### config.mk
export PLATFORM = ihp-sg13g2
export DESIGN_NAME = mem_arbiter
export DESIGN_NICKNAME = d
export VERILOG_FILES = /design/src/rtl/mem_arbiter.sv
export SDC_FILE = /design/constraint.sdc
export NUM_CORES = 1
export LEC_CHECK = 0
export BUFFER_PORTS_ARGS = -buffer_cell sg13g2_buf_4
export CORE_MARGIN = 22
export CORE_UTILIZATION = 40
export CTS_BUF_LIST = sg13g2_buf_16
export DETAILED_ROUTE_END_ITERATION = 8
export PLACE_DENSITY_LB_ADDON = 0.15
export REMOVE_ABC_BUFFERS = 1
export SYNTH_ARGS = -nofsm -noshare
export SYNTH_HDL_FRONTEND = slang
export SYNTH_SLANG_ARGS = --single-unit
### constraint.sdc
create_clock -name clk -period 2.9 [get_ports clk]
set_input_delay 0 -clock clk [delete_from_list [all_inputs] [get_ports clk]]
set_output_delay 0 -clock clk [all_outputs]
set_load 0.05 [all_outputs]
### src/rtl/mem_arbiter.sv
// ============================================================================
//  Module      : mem_arbiter
//  Description : Single-port memory arbiter between instruction fetch and
//                data ports, with byte/halfword lane steering and strobes.
//  Revision    : 1.0 - initial release
// ============================================================================
`default_nettype none

module mem_arbiter #(
    parameter int STARVE_LIMIT = 4
) (
    input  logic        clk,
    input  logic        nrst,
    // instruction port
    input  logic        imem_ren,
    input  logic [31:0] imem_addr,
    output logic [31:0] imem_load,
    output logic        ihit,
    // data port
    input  logic        dmem_ren,
    input  logic        dmem_wen,
    input  logic [31:0] dmem_addr,
    input  logic [31:0] dmem_store,
    input  logic [1:0]  dmem_width,
    output logic [31:0] dmem_load,
    output logic        dhit,
    output logic        dmem_err,
    // memory bus
    output logic        mem_ren,
    output logic        mem_wen,
    output logic [31:0] mem_addr,
    output logic [31:0] mem_store,
    output logic [3:0]  mem_strobe,
    input  logic [31:0] mem_load,
    input  logic        mem_ready
);

    localparam logic [1:0] c_st_idle    = 2'd0;
    localparam logic [1:0] c_st_ifetch  = 2'd1;
    localparam logic [1:0] c_st_daccess = 2'd2;
    localparam logic [3:0] c_limit      = 4'(STARVE_LIMIT);

    logic [1:0]  r_state;
    logic [3:0]  r_starve_cnt;
    logic [1:0]  r_lane;
    logic [1:0]  r_width;
    logic        r_mis;
    logic        r_mis_done;
    logic        r_mem_ren;
    logic        r_mem_wen;
    logic [31:0] r_mem_addr;
    logic [31:0] r_mem_store;
    logic [3:0]  r_mem_strobe;

    logic        w_dreq;
    logic        w_grant_i;
    logic        w_grant_d;
    logic [1:0]  w_lane;
    logic        w_mis;
    logic [31:0] w_store;
    logic [3:0]  w_strobe;
    logic [31:0] w_shifted;
    logic [31:0] w_load;
    logic        w_dhit_ok;
    logic        w_dhit_err;
    logic        w_unused;

    // Fetch addresses are word aligned; the low bits carry no information.
    assign w_unused = ^imem_addr[1:0];

    assign w_dreq    = dmem_ren | dmem_wen;
    assign w_grant_i = imem_ren & (~w_dreq | (r_starve_cnt == c_limit));
    assign w_grant_d = w_dreq & ~w_grant_i;
    assign w_lane    = dmem_addr[1:0];
    assign w_mis     = ((dmem_width == 2'b01) & dmem_addr[0]) |
                       (dmem_width[1] & (dmem_addr[1:0] != 2'b00));

    always_comb begin
        w_store  = dmem_store;
        w_strobe = 4'hF;
        case (dmem_width)
            2'b00: begin
                w_store  = {4{dmem_store[7:0]}};
                w_strobe = 4'b0001 << w_lane;
            end
            2'b01: begin
                w_store  = {2{dmem_store[15:0]}};
                w_strobe = 4'b0011 << w_lane;
            end
            default: begin
                w_store  = dmem_store;
                w_strobe = 4'hF;
            end
        endcase
    end

    assign w_shifted = mem_load >> {r_lane, 3'b000};

    always_comb begin
        w_load = w_shifted;
        case (r_width)
            2'b00:   w_load = {24'd0, w_shifted[7:0]};
            2'b01:   w_load = {16'd0, w_shifted[15:0]};
            default: w_load = w_shifted;
        endcase
    end

    always_ff @(posedge clk or negedge nrst) begin
        if (!nrst) begin
            r_state      <= c_st_idle;
            r_starve_cnt <= 4'd0;
            r_lane       <= 2'd0;
            r_width      <= 2'd0;
            r_mis        <= 1'b0;
            r_mis_done   <= 1'b0;
            r_mem_ren    <= 1'b0;
            r_mem_wen    <= 1'b0;
            r_mem_addr   <= 32'd0;
            r_mem_store  <= 32'd0;
            r_mem_strobe <= 4'd0;
        end else begin
            case (r_state)
                c_st_idle: begin
                    if (w_grant_i) begin
                        r_state      <= c_st_ifetch;
                        r_mem_ren    <= 1'b1;
                        r_mem_addr   <= {imem_addr[31:2], 2'b00};
                        r_mem_strobe <= 4'hF;
                        r_starve_cnt <= 4'd0;
                    end else if (w_grant_d) begin
                        r_state      <= c_st_daccess;
                        r_lane       <= w_lane;
                        r_width      <= dmem_width;
                        r_mis        <= w_mis;
                        r_mis_done   <= 1'b0;
                        r_mem_ren    <= dmem_ren & ~w_mis;
                        r_mem_wen    <= dmem_wen & ~w_mis;
                        r_mem_addr   <= {dmem_addr[31:2], 2'b00};
                        r_mem_store  <= w_store;
                        r_mem_strobe <= w_mis ? 4'd0 : (dmem_wen ? w_strobe : 4'hF);
                        if (imem_ren && (r_starve_cnt != c_limit))
                            r_starve_cnt <= r_starve_cnt + 4'd1;
                    end
                end
                c_st_ifetch: begin
                    if (mem_ready) begin
                        r_state      <= c_st_idle;
                        r_mem_ren    <= 1'b0;
                        r_mem_strobe <= 4'd0;
                    end
                end
                c_st_daccess: begin
                    // Misaligned accesses never touch the bus and report a
                    // cycle later, independent of mem_ready.
                    if (r_mis) begin
                        if (r_mis_done) begin
                            r_state    <= c_st_idle;
                            r_mis      <= 1'b0;
                            r_mis_done <= 1'b0;
                        end else begin
                            r_mis_done <= 1'b1;
                        end
                    end else if (mem_ready) begin
                        r_state      <= c_st_idle;
                        r_mem_ren    <= 1'b0;
                        r_mem_wen    <= 1'b0;
                        r_mem_strobe <= 4'd0;
                    end
                end
                default: r_state <= c_st_idle;
            endcase
            if (!imem_ren)
                r_starve_cnt <= 4'd0;
        end
    end

    assign w_dhit_ok  = (r_state == c_st_daccess) & ~r_mis & mem_ready;
    assign w_dhit_err = (r_state == c_st_daccess) & r_mis & r_mis_done;

    assign ihit       = (r_state == c_st_ifetch) & mem_ready;
    assign imem_load  = ihit ? mem_load : 32'd0;
    assign dhit       = w_dhit_ok | w_dhit_err;
    assign dmem_err   = w_dhit_err;
    assign dmem_load  = w_dhit_ok ? w_load : 32'd0;

    assign mem_ren    = r_mem_ren;
    assign mem_wen    = r_mem_wen;
    assign mem_addr   = r_mem_addr;
    assign mem_store  = r_mem_store;
    assign mem_strobe = r_mem_strobe;

endmodule

`default_nettype wire
==> results of run 1 <==
cell type report:
type                            instances  area (µm²)  area share (%)
Sequential cell                        80        3920            27.1
Multi-Input combinational cell        417        4480            31.0
Timing Repair Buffer                  381        5070            35.1
Tie cell                                2        14.5           0.100
Clock buffer                           17         771            5.33
Inverter                               39         214            1.48
worst max-delay path, delay by kind of cell (launching register included):
kind / cells / cell delay (ns)
buffers and inverters: 6 / 0.90
DFF: 1 / 0.21
and+or+nand+nor: 3 / 0.43
state kept, by name (all words and copies together) (netlist names):
name / count
r_width: 2
mem_addr: 30
r_mis_done: 1
r_mis: 1
mem_store: 32
r_starve_cnt: 4
mem_strobe: 4
r_lane: 2
mem_wen: 1
r_state: 2
mem_ren: 1
placed cells by master (no fill, tap or decap):
| cell type | instances |
|---|---|
| buf_4 | 268 |
| and2_1 | 83 |
| dfrbpq_1 | 80 |
| buf_1 | 73 |
| mux2_1 | 70 |
| a21oi_1 | 60 |
| o21ai_1 | 55 |
| a22oi_1 | 41 |
| dlygate4sd3_1 | 40 |
| nor2_1 | 39 |
| inv_1 | 38 |
| buf_16 | 17 |
| nand2_1 | 15 |
| nor3_1 | 11 |
| nor2b_1 | 11 |
| a221oi_1 | 5 |
| or2_1 | 4 |
| nor2b_2 | 3 |
| nor2_2 | 3 |
| a21o_1 | 3 |
| nand3b_1 | 3 |
| nand4_1 | 2 |
| nand3_1 | 2 |
| or3_1 | 2 |
| nand2b_1 | 2 |
| tielo | 2 |
| inv_2 | 1 |
| nor4_1 | 1 |
| and3_1 | 1 |
| a21oi_2 | 1 |
power by group through the flow:
stage	clock [mW]	combinational, mW	sequential (mW)
finish	1.20	2.86	2.40
global route	1.26	3.03	2.45
CTS	1.22	2.87	2.41
detailed placement	0	2.84	2.41
global placement	0	2.80	2.40
floorplan	0	0.983	3.13
how the worst max path moves through the flow:
stage | from | end | slack (ns) | depth (start not counted)
2_1_floorplan | r_starve_cnt[2] | mem_store[0] | 1.10 | 4
3_3_place_gp | r_starve_cnt[2] | mem_addr[30] | 1.29 | 9
3_5_place_dp | r_starve_cnt[2] | mem_addr[18] | 1.22 | 9
4_1_cts | r_state[0] | imem_load[14] | 1.10 | 9
5_1_grt | r_state[0] | imem_load[22] | 0.96 | 9
6_report | r_state[0] | imem_load[30] | 1.13 | 9
kinds of logic (layout without fill, tap and decap cells):
family / after synthesis / count (layout)
compound gates: 165 / 165
buf+inv: 96 / 437
other cells: 1 / 2
simple gates: 182 / 182
flops: 80 / 80
mux: 70 / 70
per-stage QoR:
step                      setup slack (ns)  hold slack [ns]
after floorplan                       1.10           0.0970
after global placement                1.29            0.176
after detailed placement              1.22            0.183
after CTS                             1.10          0.00321
after global routing                 0.955          0.00344
final                                 1.13           0.0148
what timing repair did:
item,4_1_cts,5_1_grt
setup buffers,0,0
hold endpoints to repair,43,0
hold buffers,40,0
layer usage:
layer | share of wire, % | wire length [µm] | up-vias
Metal1 | - | - | 2775
Metal2 | 54 | 15100 | 2500
Metal3 | 44 | 12300 | 94
Metal4 | 1.7 | 477 | 0
Metal5 | 0 | 0 | -
==> summary.md, run 1 <==
| Metric | Value |
|---|---|
| Placed inst area | `13000 µm²` |
| Gate power share | `44.3%` |
| Avg Inst Size Synth | `15.6 µm²` |
| Switching part of the total | `35.1%` |
| Switching power | `2.26 mW` |
| Synthesized flop and latch total | `80` |
| Clock share of power | `18.6%` |
| Most common library cells after synthesis | `and2_1, dfrbpq_1, mux2_1` |
| Grt Metal4 use | `0.0924%` |
| DIE WIDTH | `196 µm` |
| Vias | `5369` |
| Antenna-violating nets left | `0` |
| I/O pin count | `273` |
| CTS Sinks | `80` |
| Skew final | `0.00548 ns` |
| Vias/cell | `5.74` |
| Top post-synthesis cells by area | `dfrbpq_1, mux2_1, and2_1` |
| Vias in the first global route | `5710` |
| Failing checks | `max-fanout violations` |
| R2R Path Start | `r_starve_cnt[2]` |
| CTS tree | `built` |
| Post-route insts no fill | `936` |
| Worst skew pair latency | `0.21 ns` |
| Top-count cell post-synth | `and2_1` |
| Design area | `14500 µm²` |
| Port-buffer cells | `268` |
| Reg clk slew, reported paths | `0.02 ns` |
| Xor and xnor area share after synthesis | `0%` |
| Starting Density | `40.4%` |
| Filler instances | `1197` |
| GR Overflow Total | `0` |
| Metal3 usage | `14.9%` |
| Final setup TNS | `0 ns` |
| Max-fanout violation count | `1` |
| CTS Buf Count | `17` |
| Antenna cells | `0` |
| Clock buffer depth | `2` |
| Hold Path Origin | `dmem_addr[0]` |
| Area leader, netlist | `dfrbpq_1` |
| Area share of the largest cell type after synthesis | `42.2%` |
| Remaining DRCs | `0` |
| Cell count after placement | `879` |
| Antenna violations before repair | `0` |
| Rows | `40` |
| First-pass GRT wire length | `41.7 mm` |
| Setup crit end kind | `output pin` |
| Die ar. | `38600 µm²` |
| R2R cell count | `9` |
| Main combinational cell family by area after synthesis | `compound AO/OA/AOI/OAI gates` |
| Hold Crit Endpoint | `r_lane[0]` |
| Slew Limit Fails | `0` |
| Flop-to-flop setup slack | `1.20 ns` |
| Fmax | `0.566 GHz` |
| Pin count of the biggest net entering global routing | `17` |
| Reg-to-reg endpoint | `mem_addr[20]` |
| Worst hold path class | `input port to register` |
| Sequential area share after synthesis | `42.2%` |
| DP HPWL | `23.1 mm` |
| Top FF cell, synth | `dfrbpq_1` |
| Cell Chain, Critical Path | `buf_1 > nor2b_1 > and2_1 > buf_1 > buf_1 > buf_1 > buf_1 > and2_1 > buf_4` |
| Slew HR | `79.3%` |
| Deepest level of the CTS H-tree | `4` |
| Drt pass-1 iters | `4` |
| Max incr delay on CP | `0.21 ns` |
| CTS resizes | `0` |
| Overall power | `6.46 mW` |
| Area grow syn2layout | `55.9%` |
| Setup crit start kind | `register` |
| Total track usage | `9.52%` |
| Hold Violations, Final | `0` |
| Simple-Gate Fraction of Synth Area | `17.2%` |
| Gate Count Post-Synth | `594` |
| Layer with the highest usage | `Metal2` |
| Slowest library cell on the worst path | `dfrbpq_1` |
| Ratio of cells with drive above 1 in the final layout | `31.3%` |
| CP dominant cell by count | `buf_1` |
| Mux cell area share after synthesis | `13.7%` |
| Nets | `1074` |
| Die Y | `196 µm` |
| Cell area after synthesis | `9290 µm²` |
| Max Cap Viol | `0` |
| Avg WL per Cell | `29.8 µm` |
| Pwr dens | `446 nW/µm²` |
| Layout Utilization | `62.9%` |
| Final setup fails | `0` |
| Reg power frac | `37.2%` |
| CTS root buf | `buf_16` |
| Area of the core | `23000 µm²` |
| GPL Wtd Cong | `0.637` |
| First-iteration detailed-routing DRC count | `280` |
| TAP cells | `0` |
| Final period utilization | `60.9%` |
| Worst VDD drop | `6.59 mV` |
| Yosys cell types | `31` |
| Minimum clock period | `1.77 ns` |
| Yosys warns | `1` |
| P_leak | `669 nW` |
| Critical Path RT | `2.90 ns` |
| Int Pwr | `4.19 mW` |
| Compound-cell area share of the yosys netlist | `17.4%` |
| RSZ-0062 raised after global routing | `false` |
| Crit-path max FO | `8` |
| Metal2 Usage GRT | `24.1%` |
| Crit path DAT | `1.77 ns` |
| Crit Path Category | `register to output pin` |
| Worst Hold Depth | `2` |
| Outcome | `complete, but fails checks` |
| Total wire length | `27.9 mm` |
| Actual slew at the worst max-slew pin | `0.518 ns` |
(Power assumes the default switching activity.)
==> inputs of run 2 (changes only) <==
--- a/config.mk
+++ b/config.mk
@@ -5,6 +5,7 @@
 export SDC_FILE = /design/constraint.sdc
 export NUM_CORES = 1
 export LEC_CHECK = 0
+export ABC_AREA = 1
 export BUFFER_PORTS_ARGS = -buffer_cell sg13g2_buf_4
 export CORE_MARGIN = 22
 export CORE_UTILIZATION = 40
==> constraint.sdc (replaced) <==
create_clock -name clk -period 1.6 [get_ports clk]
set_input_delay 0 -clock clk [delete_from_list [all_inputs] [get_ports clk]]
set_output_delay 0 -clock clk [all_outputs]
set_load 0.05 [all_outputs]
==> summary.md, run 2 <==
| Metric | Value |
|---|---|
| Outcome | `complete, but fails checks` |
| Failing checks | `max-fanout violations` |
| Avg Inst Size Synth | `14.0 µm²` |
| Final setup TNS | `0 ns` |
| Routed wl Metal3 | `12.3 mm` |
| Hold Violations, Final | `0` |
| I/O pin count | `273` |
| Top-count cell post-synth | `nand2_1` |
| Actual slew at the worst max-slew pin | `0.467 ns` |
| Yosys cell types | `26` |
| Crit Path Category | `register to register` |
| Vias in the first global route | `5895` |
| Setup crit start kind | `register` |
| Area leader, netlist | `dfrbpq_1` |
| Max incr delay on CP | `0.38 ns` |
| Slew Limit Fails | `0` |
| Cell family with most CP delay | `buffers and inverters` |
| TAP cells | `0` |
| P_leak | `602 nW` |
| Area grow syn2layout | `65.4%` |
| Area share of the largest cell type after synthesis | `44.3%` |
| Max Cap Viol | `0` |
| Cell area after synthesis | `8840 µm²` |
| Yosys warns | `1` |
| Final setup fails | `0` |
| Pwr dens | `813 nW/µm²` |
| Sequential area share after synthesis | `44.3%` |
| Commonest non-fill, non-tap cell in the layout | `buf_4` |
| Vias | `5636` |
| First-iteration detailed-routing DRC count | `316` |
| DIE WIDTH | `193 µm` |
| Antenna cells | `0` |
| Slowest library cell on the worst path | `dlygate4sd3_1` |
| Vias/cell | `5.50` |
| CTS Sinks | `80` |
| Top post-synthesis cells by area | `dfrbpq_1, nand2_1, a21oi_1` |
| Area of the core | `21900 µm²` |
| Hold WS | `0.0108 ns` |
| Minimum clock period | `1.50 ns` |
| Design area | `14600 µm²` |
| Deepest level of the CTS H-tree | `4` |
| Reg clk slew, reported paths | `0.02 ns` |
| Total track usage | `10.2%` |
| DR WL Metal4 | `605 µm` |
| Cell count after placement | `934` |
| DP HPWL | `22.9 mm` |
| CTS Buf Count | `17` |
| Cell Chain, Critical Path | `nor2_2 > inv_2 > a21oi_2 > buf_2 > buf_1 > nor2_1 > a21oi_1 > dlygate4sd3_1` |
| Critical Path RT | `1.69 ns` |
| Worst hold path class | `input port to register` |
| Final period utilization | `93.8%` |
| Overall power | `11.9 mW` |
| Antenna-violating nets left | `0` |
| Ratio of cells with drive above 1 in the final layout | `31.6%` |
| Avg WL per Cell | `27.5 µm` |
| Port-buffer cells | `268` |
| PnR worst setup slack | `0.0999 ns` |
| Largest register FFs | `32` |
| Crit-path max FO | `8` |
| Antenna violations before repair | `0` |
| CTS root buf | `buf_16` |
| Placed inst area | `12700 µm²` |
| Post-route insts no fill | `1025` |
| Die Y | `193 µm` |
| Starting Density | `40.4%` |
| CTS resizes | `0` |
| Layout Utilization | `66.9%` |
| GR Overflow Total | `0` |
| Crit path DAT | `1.59 ns` |
| Skew final | `0.00802 ns` |
| Pin count of the biggest net entering global routing | `17` |
| Fmax | `0.667 GHz` |
| Total wire length | `28.2 mm` |
| Synthesized flop and latch total | `80` |
| First-pass GRT wire length | `42.0 mm` |
| Die ar. | `37100 µm²` |
| Worst skew pair latency | `0.22 ns` |
| Rows | `39` |
| Most common library cells after synthesis | `nand2_1, a21oi_1, dfrbpq_1, o21ai_1, nor2_1` |
| WL Metal2 | `15.3 mm` |
| CTS tree | `built` |
| Drt pass-1 iters | `5` |
| Slew HR | `81.4%` |
| Remaining DRCs | `0` |
| Buf/Inv on CP | `4` |
| Pre-CTS WS | `0.255 ns` |
| Max-fanout violation count | `1` |
| Top FF cell, synth | `dfrbpq_1` |
| Clock buffer depth | `2` |
| Worst VDD drop | `10.3 mV` |
| Commonest cells after routing, fill and taps aside | `buf_4, nand2_1, a21oi_1` |
| Setup crit end kind | `register` |
| Nets | `1163` |
| RSZ-0062 raised after global routing | `false` |
| Gate Count Post-Synth | `630` |
| GPL Wtd Cong | `0.615` |
-- run 2: cell types whose count changed after synthesis, sizes merged, moves of 12 or more --
cell,change
buf,-13
a22oi,-41
nor2b,+12
o21ai,+25
nor2,+33
mux2,-70
and2,-83
a21oi,+31
nand2,+127
-- run 2: layout make-up --
| cell class | instances | area [µm²] |
|---|---|---|
| fillers | 1065 | 7240 |
| repair buffers | 421 | 5660 |
| multi-input cells | 458 | 3970 |
| flip-flops and latches | 80 | 3920 |
| clock buffers | 17 | 771 |
| inverters | 47 | 288 |
| tie cells | 2 | 14.5 |
-- run 2: worst reg2reg max path, stage delays in order, from the launching register on --
cell	delay, ns
dfrbpq_1	0.23
nor2_2	0.12
inv_2	0.07
a21oi_2	0.17
buf_2	0.18
buf_1	0.12
nor2_1	0.05
a21oi_1	0.07
dlygate4sd3_1	0.38
-- run 2: final timing paths --
kind                         startpoint      endpoint  slack [ns]  cells past startpoint
max in group asynchronous          nrst   mem_addr[2]        0.71                      4
hold / removal             dmem_addr[0]     r_lane[0]        0.01                      3
setup / recovery             r_state[0]  mem_addr[31]         0.1                      8
hold reg to reg              r_mis_done    r_mis_done        0.29                      2
setup reg to reg             r_state[0]  mem_addr[31]         0.1                      8
min in group asynchronous          nrst   mem_addr[6]        0.38                      2
-- run 2: cells by family after synthesis --
| kind of cell | after synthesis | share of synthesized area [%] |
|---|---|---|
| and+or+nand+nor | 273 | 24.7 |
| DFF | 80 | 44.3 |
| xor gates and xnor gates | 1 | 0.164 |
| other | 1 | 0.0821 |
| buffers and inverters | 91 | 10.7 |
| AOI/OAI and AO/OA | 184 | 20.0 |
-- run 2: power by group --
group | switching [mW] | total [mW] | internal (mW)
logic | 3.35 | 5.37 | 2.02
clock network | 0.613 | 2.14 | 1.53
registers | 0.378 | 4.37 | 3.99
total | 4.34 | 11.9 | 7.55
-- run 2: layer usage --
layer	GRT usage, %	up-vias	part of all wire (%)
Metal1	-	2926	-
Metal2	26.2	2606	54
Metal3	15.6	104	44
Metal4	0.110	0	2.1
Metal5	0	-	0
-- run 2: repair_timing --
item                       in CTS  in global routing
hold endpoints to repair       55                  0
hold buffers                   71                  0
setup endpoints to repair       0                  9
setup buffers                   0                  3
